`src/rtl/dcache_fsm.sv`:
```
// Access sequencer for the 4-way write-back data cache: serves hits, writes back
// dirty victims, fills lines, stalls the core and keeps hit/miss/write-back counts.
module dcache_fsm #(
    parameter int CNT_WIDTH = 32
) (
    input  logic                 i_clk,
    input  logic                 i_arstn,
    input  logic                 i_req,
    input  logic                 i_we,
    input  logic                 i_store_ma,
    input  logic                 i_hit,
    input  logic                 i_dirty,
    input  logic                 i_mem_done,
    output logic                 o_stall,
    output logic                 o_cache_we,
    output logic                 o_block_we,
    output logic                 o_mem_access,
    output logic                 o_mem_rd_req,
    output logic                 o_mem_wr_req,
    output logic                 o_addr_wb_sel,
    output logic [CNT_WIDTH-1:0] o_hit_cnt,
    output logic [CNT_WIDTH-1:0] o_miss_cnt,
    output logic [CNT_WIDTH-1:0] o_wb_cnt
);

    // state        | meaning
    // ST_IDLE      | serve hits, detect misses
    // ST_WRITEBACK | dirty victim being written to memory
    // ST_ALLOCATE  | line fill from memory in progress
    typedef enum logic [1:0] {
        ST_IDLE      = 2'd0,
        ST_WRITEBACK = 2'd1,
        ST_ALLOCATE  = 2'd2
    } state_t;

    state_t state_q;
    state_t state_d;

    logic stall;
    logic cache_we;
    logic block_we;
    logic mem_access;
    logic mem_rd_req;
    logic mem_wr_req;
    logic addr_wb_sel;
    logic hit_inc;
    logic miss_inc;
    logic wb_inc;

    always_ff @(posedge i_clk or negedge i_arstn) begin
        if (!i_arstn) begin
            state_q <= ST_IDLE;
        end else begin
            state_q <= state_d;
        end
    end

    always_comb begin
        state_d     = state_q;
        stall       = 1'b0;
        cache_we    = 1'b0;
        block_we    = 1'b0;
        mem_access  = 1'b0;
        mem_rd_req  = 1'b0;
        mem_wr_req  = 1'b0;
        addr_wb_sel = 1'b0;
        hit_inc     = 1'b0;
        miss_inc    = 1'b0;
        wb_inc      = 1'b0;
        case (state_q)
            ST_IDLE: begin
                // misaligned stores are dropped here; the exception is raised downstream
                if (i_req && !(i_we && i_store_ma)) begin
                    if (i_hit) begin
                        mem_access = 1'b1;
                        cache_we   = i_we;
                        hit_inc    = 1'b1;
                    end else begin
                        stall    = 1'b1;
                        miss_inc = 1'b1;
                        state_d  = i_dirty ? ST_WRITEBACK : ST_ALLOCATE;
                    end
                end
            end
            ST_WRITEBACK: begin
                stall       = 1'b1;
                mem_wr_req  = 1'b1;
                addr_wb_sel = 1'b1;
                if (i_mem_done) begin
                    wb_inc  = 1'b1;
                    state_d = ST_ALLOCATE;
                end
            end
            ST_ALLOCATE: begin
                stall      = 1'b1;
                mem_rd_req = 1'b1;
                if (i_mem_done) begin
                    block_we = 1'b1;
                    state_d  = ST_IDLE;
                end
            end
            default: begin
                state_d = ST_IDLE;
            end
        endcase
    end

    // Mealy outputs follow i_req even while reset holds the state, so gate them.
    assign o_stall       = i_arstn & stall;
    assign o_cache_we    = i_arstn & cache_we;
    assign o_block_we    = i_arstn & block_we;
    assign o_mem_access  = i_arstn & mem_access;
    assign o_mem_rd_req  = i_arstn & mem_rd_req;
    assign o_mem_wr_req  = i_arstn & mem_wr_req;
    assign o_addr_wb_sel = i_arstn & addr_wb_sel;

    always_ff @(posedge i_clk or negedge i_arstn) begin
        if (!i_arstn) begin
            o_hit_cnt  <= '0;
            o_miss_cnt <= '0;
            o_wb_cnt   <= '0;
        end else begin
            if (hit_inc) begin
                o_hit_cnt <= o_hit_cnt + CNT_WIDTH'(1);
            end
            if (miss_inc) begin
                o_miss_cnt <= o_miss_cnt + CNT_WIDTH'(1);
            end
            if (wb_inc) begin
                o_wb_cnt <= o_wb_cnt + CNT_WIDTH'(1);
            end
        end
    end

endmodule

```
`config.mk`:
```
export PLATFORM = asap7
export DESIGN_NAME = dcache_fsm
export DESIGN_NICKNAME = d
export VERILOG_FILES = /design/src/rtl/dcache_fsm.sv
export SDC_FILE = /design/constraint.sdc
export NUM_CORES = 1
export LEC_CHECK = 0
export BUFFER_PORTS_ARGS = -buffer_cell BUFx2_ASAP7_75t_R
export CORE_ASPECT_RATIO = 1.4
export CORE_MARGIN = 1.5
export CORE_UTILIZATION = 30
export CORNER = BC
export CTS_BUF_LIST = BUFx4_ASAP7_75t_R BUFx8_ASAP7_75t_R
export DETAILED_ROUTE_END_ITERATION = 6
export SLEW_MARGIN = 0
export SYNTH_ARGS = -nofsm -noshare
export SYNTH_HDL_FRONTEND = slang
export SYNTH_SLANG_ARGS = --single-unit
```
`constraint.sdc`:
```
# times in ps, capacitances in fF
create_clock -name i_clk -period 210 [get_ports i_clk]
set_input_delay 21 -clock i_clk [delete_from_list [all_inputs] [get_ports i_clk]]
set_output_delay 21 -clock i_clk [all_outputs]
set_load 2 [all_outputs]
```
==> results of run 1 <==
kinds of logic after synthesis:
group	share of synthesized area, %
xor gates and xnor gates	19.55
DFF	50.41
buffers and inverters	7.260
AOI/OAI and AO/OA	1.701
other	0.05935
and+or+nand+nor	21.03
routing by layer:
| layer | vias up | GRT usage, % | part of all wire, % |
|---|---|---|---|
| M2 | 2967 | 11.32 | 36 |
| M1 | 2044 | - | - |
| M7 | - | 0 | 0 |
| M4 | 53 | 2.431 | 8.2 |
| M5 | 0 | 1.540 | 2.2 |
| M6 | 0 | 0 | 0 |
| M3 | 260 | 12.85 | 54 |
what timing repair did:
item	4_1_cts	5_1_grt
setup buffers	15	10
setup endpoints to repair	48	62
cloned	1	0
resized for setup	13	14
endpoints found under the hold margin	12	1
pin swaps	22	26
hold buffers	6	1
stage by stage:
step | util, % | hold slack [ps] | setup WS [ps] | area (um^2) | power [mW]
finish | 41.64 | 2.099 | -14.45 | 101.2 | 1.845
global route | 41.64 | 2.715 | -20.82 | 101.2 | 1.917
CTS | 40.99 | 0.1025 | -15.81 | 99.57 | 1.852
detailed placement | 39.44 | 28.40 | -16.07 | 95.79 | 1.433
global placement | 39.44 | 28.53 | -15.60 | 95.79 | 1.430
floorplan | - | 4.097 | -13.36 | 78.02 | 1.155
power groups by stage:
stage	sequential, mW	clock (mW)	combinational (mW)
floorplan	0.801	0	0.354
global placement	0.775	0	0.655
detailed placement	0.777	0	0.656
CTS	0.760	0.406	0.686
global route	0.767	0.428	0.723
finish	0.760	0.400	0.686
critical path, cell delays in order, from the launching register on:
cell and delay [ps]:
DFFASRHQNx1 45, OR3x1 22, OR4x2 38, OR4x1 31, BUFx6f 18, OR5x1 34, XNOR2x2 21
cell type report:
type	instances	area, um^2	share of cell area, %
inverters	103	4.549	4.497
clock inverters	4	0.3208	0.3171
multi-input cells	263	31.76	31.39
clock buffers	12	1.298	1.283
flip-flops and latches	98	37.15	36.73
tie cells	98	4.287	4.238
well taps	136	3.966	3.920
repair buffers	216	17.83	17.63
synthesized netlist by cell type (all sizes together):
cell type	instances
DFFASRHQN	98
INV	103
OR3	53
OR4	45
OR5	17
OR2	12
OAI21	7
AND2	10
XNOR2	88
NOR3	1
TIEHI	1
OA211	1
AO32	1
XOR2	1
AND3	4
BUF	9
NOR2	16
NAND2	4
AND4	1
OA21	2
flip-flops by register name (all words and copies together), names as in the netlist:
| register | cells |
|---|---|
| o_hit_cnt | 32 |
| o_miss_cnt | 32 |
| o_wb_cnt | 32 |
| state_q | 2 |
worst min-delay path by stage:
stage	startpoint	endpoint	slack [ps]	cells after the start
2_1_floorplan	i_arstn	o_hit_cnt[0]	4	0
3_3_place_gp	i_arstn	o_miss_cnt[10]	29	1
3_5_place_dp	i_arstn	o_miss_cnt[10]	28	1
4_1_cts	i_dirty	state_q[1]	0.1	4
5_1_grt	i_store_ma	o_hit_cnt[0]	3	4
6_report	i_arstn	o_miss_cnt[10]	2	3
==> metrics.txt, run 1 <==
outcome finished with violations; failing checks setup timing; vias per cell between 5 and 6; synth-to-layout area growth 37.25%; mean area per synthesized cell roughly 0.16 um^2; cells taking the most area after synthesis DFFASRHQNx1 (50%), XNOR2x2 (17%), OR3x1 (6.3%); Pint about 1.2 mW; number of remaining DRC errors 0; final hold violations 0; Sink Count 98; Reg power frac roughly 41%; maximum number of pins on one net before global-route repair approximately 50; gr ovfl total 0; reg2reg end o_wb_cnt[18]; Detailed Place HPWL approximately 1.3 mm; CTS tree done; IO Port Bufs 110; Hold Crit Class in -> async; Die Wd around 16 um; worst rel slew slack approximately 57%; clock power share between 20% and 30%; Mapped Cells ~470; RSZ-0062 raised after global routing true; Worst Reg-to-Reg Cells 6; Post-Place Cells between 800 and 900; Routed WL per cell 1.787 um; DRT Wirelength approximately 1.7 mm; I/O pin count between 100 and 150; wl on M2 slightly below 600 um; max-capacitance violation count 0; origin of the worst setup path o_wb_cnt[1]; TritonRoute pass-1 iters 4; GP Congestion 0.5653; number of fill cells between 1000 and 1500; Worst Max-Slew Pin Slew 137.3 ps; routed wl M4 approximately 140 um; Post-Syn Area 73.70 um^2; Final Skew between 4 and 5 ps; CTS clk-pin slew, worst paths 23 ps; Comb power frac between 30% and 40%; Core Rows 68; Net Sw Power between 0.6 and 0.7 mW; Synth cell types 23; vias in the first global route roughly 5100; synth warn 1; Vias 5324; Final ANT Viol Nets 0; ratio of cells with drive above 1 in the final layout a little over two fifths; Synth top area share 50.41%; most common library cell in the layout ignoring fill and taps BUFx2; Final Critical Period roughly 220 ps; # setup viols final between 50 and 60; setup TNS -350.2 ps; Startpoint Class flop; Max Transition Viols Final 0; CTS buffer count 9; Max FO, Critical Path 13; CP endpoint kind flop; DRT iter0 DRCs just over 60; final std cells w/o fill 930; initial core utilization 30.34%; die area between 300 and 400 um^2; Clock H-tree levels 3; worst r2r src o_wb_cnt[1]; LEAKAGE around 58 nW; Seq/Total Area, Yosys between 50 and 60%; CP required 248 ps; FF-to-FF setup slack -14 ps; GRT Total Usage between 5 and 6%; Routed M3 length ~900 um; switching part of the total approximately a third; Final #Nets 797; clk root buf BUFx4; Worst Setup EP o_wb_cnt[18]; flops & latches, synth 98; DIE HEIGHT 21.54 um; PD cells between 15000 and 20000 nW/um^2; most frequent cells in the layout BUFx2 (113), INVx1 (101), DFFASRHQNx1 (98), TIEHIx1 (98), BUFx3 (93); worst endpoint data arrival time around 260 ps; Clk Latency, worst-skew pair about 51 ps; Peak VDD IR about 5.0 mV; Core Region around 240 um^2; type of the worst setup path reg -> reg; Max Freq 4455 MHz; largest area contributor in the netlist DFFASRHQNx1; final worst path period share 106.9%; post-route worst setup slack -14.45 ps; first-pass GRT wire length approximately 2.6 mm; # diodes 0; Longest Clk Path Bufs 2
Note: power is estimated with default switching activity, not from simulation.
==> inputs of run 2 (changes only) <==
--- a/config.mk
+++ b/config.mk
@@ -6,12 +6,15 @@
 export NUM_CORES = 1
 export LEC_CHECK = 0
 export BUFFER_PORTS_ARGS = -buffer_cell BUFx2_ASAP7_75t_R
+export CELL_PAD_IN_SITES_DETAIL_PLACEMENT = 0
+export CELL_PAD_IN_SITES_GLOBAL_PLACEMENT = 1
 export CORE_ASPECT_RATIO = 1.4
 export CORE_MARGIN = 1.5
 export CORE_UTILIZATION = 30
 export CORNER = BC
 export CTS_BUF_LIST = BUFx4_ASAP7_75t_R BUFx8_ASAP7_75t_R
 export DETAILED_ROUTE_END_ITERATION = 6
+export PLACE_DENSITY_LB_ADDON = 0.1
 export SLEW_MARGIN = 0
 export SYNTH_ARGS = -nofsm -noshare
 export SYNTH_HDL_FRONTEND = slang
==> constraint.sdc (replaced) <==
# times in ps, capacitances in fF
create_clock -name i_clk -period 190 [get_ports i_clk]
set_input_delay 19 -clock i_clk [delete_from_list [all_inputs] [get_ports i_clk]]
set_output_delay 19 -clock i_clk [all_outputs]
set_load 2 [all_outputs]
==> metrics.txt, run 2 (synthesized netlist as in run 1, its figures left out) <==
DRT iter0 DRCs between 80 and 90; worst rel slew slack 59.74%; Vias 5461; most common library cell in the layout ignoring fill and taps BUFx3; biggest regs o_hit_cnt (32), o_miss_cnt (32), o_wb_cnt (32); final hold violations 0; I/O pin count about 110; maximum number of pins on one net before global-route repair 58; Final Skew roughly 3.6 ps; vias per cell approximately 5.6; # diodes 0; Sink Count between 90 and 100; Detailed Place HPWL around 1.4 mm; post-layout util a little over two fifths; CP dominant cell by count BUFx6f; CTS tree done; Clk Latency, worst-skew pair just over 50 ps; Overall Power ~2 mW; DRT Wirelength roughly 1.8 mm; most frequent cells in the layout BUFx3 (131), BUFx2 (108), INVx1 (101), DFFASRHQNx1 (98), TIEHIx1 (98); post-route worst setup slack -30.58 ps; GP Congestion between 0.5 and 0.6; max-capacitance violation count 0; die area 350.0 um^2; Final ANT Viol Nets 0; switching part of the total ~34%; Final Critical Period around 220 ps; gr busiest metal M3; Startpoint Class flop; Comb power frac between 30% and 40%; vias in the first global route around 5400; IO Port Bufs between 100 and 150; Core Rows 68; Net Sw Power 0.7038 mW; CP endpoint kind output pin; final worst path period share 116.1%; synth-to-layout area growth 41.98%; DIE HEIGHT about 22 um; pre-CTS setup slack -28.10 ps; Pint about 1.4 mW; gr ovfl total 0; worst endpoint data arrival time 202 ps; TritonRoute pass-1 iters 4; FF-to-FF setup slack -30 ps; type of the worst setup path reg -> out; setup TNS -1219 ps; clock power share around a fifth; Longest Clk Path Bufs 2; failing checks setup timing; RSZ-0062 raised after global routing true; Max stage delay on crit path about 47 ps; CTS clk-pin slew, worst paths slightly above 20 ps; Routed WL per cell 1.835 um; CTS buffer count 9; Clock H-tree levels 3; routing usage on M3 about an eighth; GR Util M4 under 10%; Max Transition Viols Final 0; LEAKAGE 62.24 nW; clk root buf BUFx4; Max FO, Critical Path 2; number of remaining DRC errors 0; Slowest cell on crit path DFFASRHQNx1; # setup viols final slightly above 80; WHS between 2 and 3 ps; Max Freq around 4500 MHz; CP cell instances BUFx3 -> BUFx6f -> AND4x1 -> AND3x1 -> AND2x2 -> BUFx6f; CP required 171 ps; Hold Crit Class in -> reg; Core Region 242.9 um^2; GRT Total Usage 6.223%; Die Wd approximately 16 um; Peak VDD IR between 5 and 6 mV; PD cells 19670 nW/um^2; M2 Resource Use GR between 10% and 20%; initial core utilization between 30% and 40%; Reg power frac 40.4%; ratio of cells with drive above 1 in the final layout about 46%; outcome finished with violations; Worst Max-Slew Pin Slew between 100 and 150 ps; first-pass GRT wire length 2.762 mm; Final #Nets about 840
-- run 2: critical path: cells and delay by family, from the launching register on --
kind | cells | cell delay [ps]
buffers and inverters | 3 | 42
DFF | 1 | 46
and+or+nand+nor | 3 | 62
-- run 2: final timing paths --
kind / from / endpoint / depth (start not counted)
worst max-delay path: state_q[0] / o_cache_we / 6
worst min-delay path: i_dirty / state_q[1] / 4
worst max register to register: state_q[0] / o_wb_cnt[18] / 7
worst min register to register: o_miss_cnt[31] / o_miss_cnt[31] / 2
max in group asynchronous: i_arstn / o_miss_cnt[28] / 3
min in group asynchronous: i_arstn / o_wb_cnt[23] / 3
-- run 2: area by class of cell --
class,count,area [um^2]
clock buffer,11,1.123
clock inverter,5,0.3645
fill,1291,138.3
inverter,103,4.564
multi-input combinational,264,31.67
sequential,98,37.15
tap,136,3.966
tie,98,4.287
timing repair buffer,254,21.52
-- run 2: what timing repair did --
item                                    4_1_cts  5_1_grt
resized for setup                            28        9
cloned                                        2        0
endpoints found under the hold margin        14        0
pin swaps                                    58       33
setup buffers                                18       14
endpoints found under the setup margin       84       82
hold buffers                                  4        0
-- run 2: per-layer routing --
| metal | vias to the layer above | wire [um] |
|---|---|---|
| M7 | - | 0 |
| M6 | 0 | 0 |
| M5 | 0 | 60 |
| M4 | 70 | 149 |
| M3 | 244 | 917 |
| M2 | 3021 | 651 |
| M1 | 2126 | - |
-- run 2: per-stage QoR --
stage | cell area, um^2 | std cells
finish | 104.6 | 969
global route | 104.6 | 969
CTS | 103.2 | 956
detailed placement | 99.06 | 918
global placement | 99.06 | 918
floorplan | 78.32 | 571
-- run 2: power by group through the flow --
stage | combinational, mW | clock, mW | sequential (mW)
2_1_floorplan | 0.392 | 0 | 0.886
3_3_place_gp | 0.763 | 0 | 0.851
3_5_place_dp | 0.767 | 0 | 0.854
4_1_cts | 0.805 | 0.432 | 0.833
5_1_grt | 0.853 | 0.455 | 0.839
6_report | 0.809 | 0.418 | 0.831
==> inputs of run 3 (changes only) <==
--- a/config.mk
+++ b/config.mk
@@ -15,7 +15,7 @@
 export CTS_BUF_LIST = BUFx4_ASAP7_75t_R BUFx8_ASAP7_75t_R
 export DETAILED_ROUTE_END_ITERATION = 6
 export PLACE_DENSITY_LB_ADDON = 0.1
-export SLEW_MARGIN = 0
+export SKIP_CTS_REPAIR_TIMING = 1
 export SYNTH_ARGS = -nofsm -noshare
 export SYNTH_HDL_FRONTEND = slang
 export SYNTH_SLANG_ARGS = --single-unit
==> metrics.txt, run 3 (synthesized netlist as in run 1, its figures left out) <==
Clock H-tree levels 3; biggest regs o_hit_cnt (32), o_miss_cnt (32), o_wb_cnt (32); Comb power frac approximately two fifths; I/O pin count about 110; delay-heaviest family, CP simple AND/OR/NAND/NOR gates; ratio of cells with drive above 1 in the final layout 46.33%; routed wl M4 152 um; Reg power frac between 40 and 50%; post-route worst setup slack -33.04 ps; Final Skew 3.895 ps; CTS clk-pin slew, worst paths between 20 and 25 ps; most common library cell in the layout ignoring fill and taps BUFx3; failing checks setup timing; maximum number of pins on one net before global-route repair between 50 and 60; switching part of the total between 30% and 40%; CTS buffer count 9; number of remaining DRC errors 0; # diodes 0; Peak VDD IR about 5.2 mV; Vias between 5000 and 6000; GRT Total Usage 6.047%; Longest Clk Path Bufs 2; worst rel slew slack around three fifths; TritonRoute pass-1 iters 3; Pint between 1 and 1.5 mW; # setup viols final 83; Clk Latency, worst-skew pair just over 50 ps; Overall Power ~2.0 mW; DIE HEIGHT roughly 22 um; final hold violations 0; synth-to-layout area growth 41.40%; final std cells w/o fill 967; register area 37.15 um^2; CP required 228 ps; LEAKAGE around 62 nW; vias in the first global route 5247; DRT Wirelength 1.768 mm; clock power share between 20% and 30%; GP Congestion 0.5511; Post-Place Cells roughly 920; CP cell instances BUFx3 -> BUFx3 -> OR4x1 -> OR4x1 -> BUFx6f -> OR5x1 -> XNOR2x2; PD cells 19620 nW/um^2; Die Wd 16.25 um; Routed M3 length 910 um; Core Region 242.9 um^2; Max Freq approximately 4500 MHz; WHS 5.235 ps; Detailed Place HPWL approximately 1.4 mm; gr ovfl total 0; Routed WL per cell around 1.8 um; initial core utilization about 30%; RSZ-0062 raised after global routing true; Multi-input gate area between 30 and 40 um^2; post-layout util between 40 and 50%; clk root buf BUFx4; type of the worst setup path reg -> reg; Net Sw Power about 0.7 mW; Slowest cell on crit path DFFASRHQNx1; outcome finished with violations; worst path buffer plus inverter count 3; Final Critical Period 223.0 ps; final worst path period share 117.4%; max-capacitance violation count 0; first-pass GRT wire length ~2.7 mm; Max FO, Critical Path 6; Final ANT Viol Nets 0; pre-CTS setup slack -28.10 ps; setup TNS -1414 ps; area post-placement between 90 and 100 um^2; Sink Count slightly below 100; IO Port Bufs 110; Core Rows 68; Max stage delay on crit path approximately 47 ps; wl on M2 about 650 um; most frequent cells in the layout BUFx3 (133), BUFx2 (108), INVx1 (100), DFFASRHQNx1 (98), TIEHIx1 (98); CP endpoint kind flop; Final Instance Area 104.2 um^2; number of fill cells 1298; worst endpoint data arrival time roughly 260 ps; Worst Max-Slew Pin Slew between 100 and 150 ps; Max Transition Viols Final 0; DRT iter0 DRCs 75; Hold Crit Class in -> reg; CTS tree done; die area around 350 um^2; vias per cell between 5 and 6; Startpoint Class flop; Final #Nets ~830
==> run 3: worst paths after layout <==
kind                                      from  slack (ps)              to  cells after the start
worst min register to register  o_miss_cnt[31]          43  o_miss_cnt[31]                      2
max in group asynchronous              i_arstn         135  o_miss_cnt[28]                      3
worst max register to register      state_q[0]         -33    o_wb_cnt[20]                      7
worst min-delay path                      i_we           5    o_hit_cnt[0]                      4
min in group asynchronous              i_arstn           7    o_wb_cnt[23]                      3
worst max-delay path                state_q[0]         -33    o_wb_cnt[20]                      7
==> run 3: metal layers <==
metal  global-route usage [%]  part of all wire [%]
M7                          0                     0
M6                          0                     0
M5                      1.875                   3.1
M4                      2.734                   8.6
M3                      12.67                    51
M2                      12.19                    37
==> run 3: worst min-delay path: cells and delay by family <==
kind | cells | cell delay [ps]
xor gates and xnor gates | 1 | 18
buffers and inverters | 1 | 12
and+or+nand+nor | 2 | 20
==> run 3: power groups by stage <==
stage / clock network [mW] / registers [mW] / logic (mW)
floorplan: 0 / 0.886 / 0.392
global placement: 0 / 0.851 / 0.763
detailed placement: 0 / 0.854 / 0.767
CTS: 0.432 / 0.835 / 0.769
global route: 0.455 / 0.839 / 0.838
finish: 0.419 / 0.832 / 0.794
==> run 3: layout make-up <==
type                       instances  share of cell area [%]
inverter                         103                   4.365
timing repair buffer             252                   20.26
sequential                        98                   35.65
tie                               98                   4.113
clock inverter                     5                  0.3497
multi-input combinational        264                   30.39
tap                              136                   3.805
clock buffer                      11                   1.077
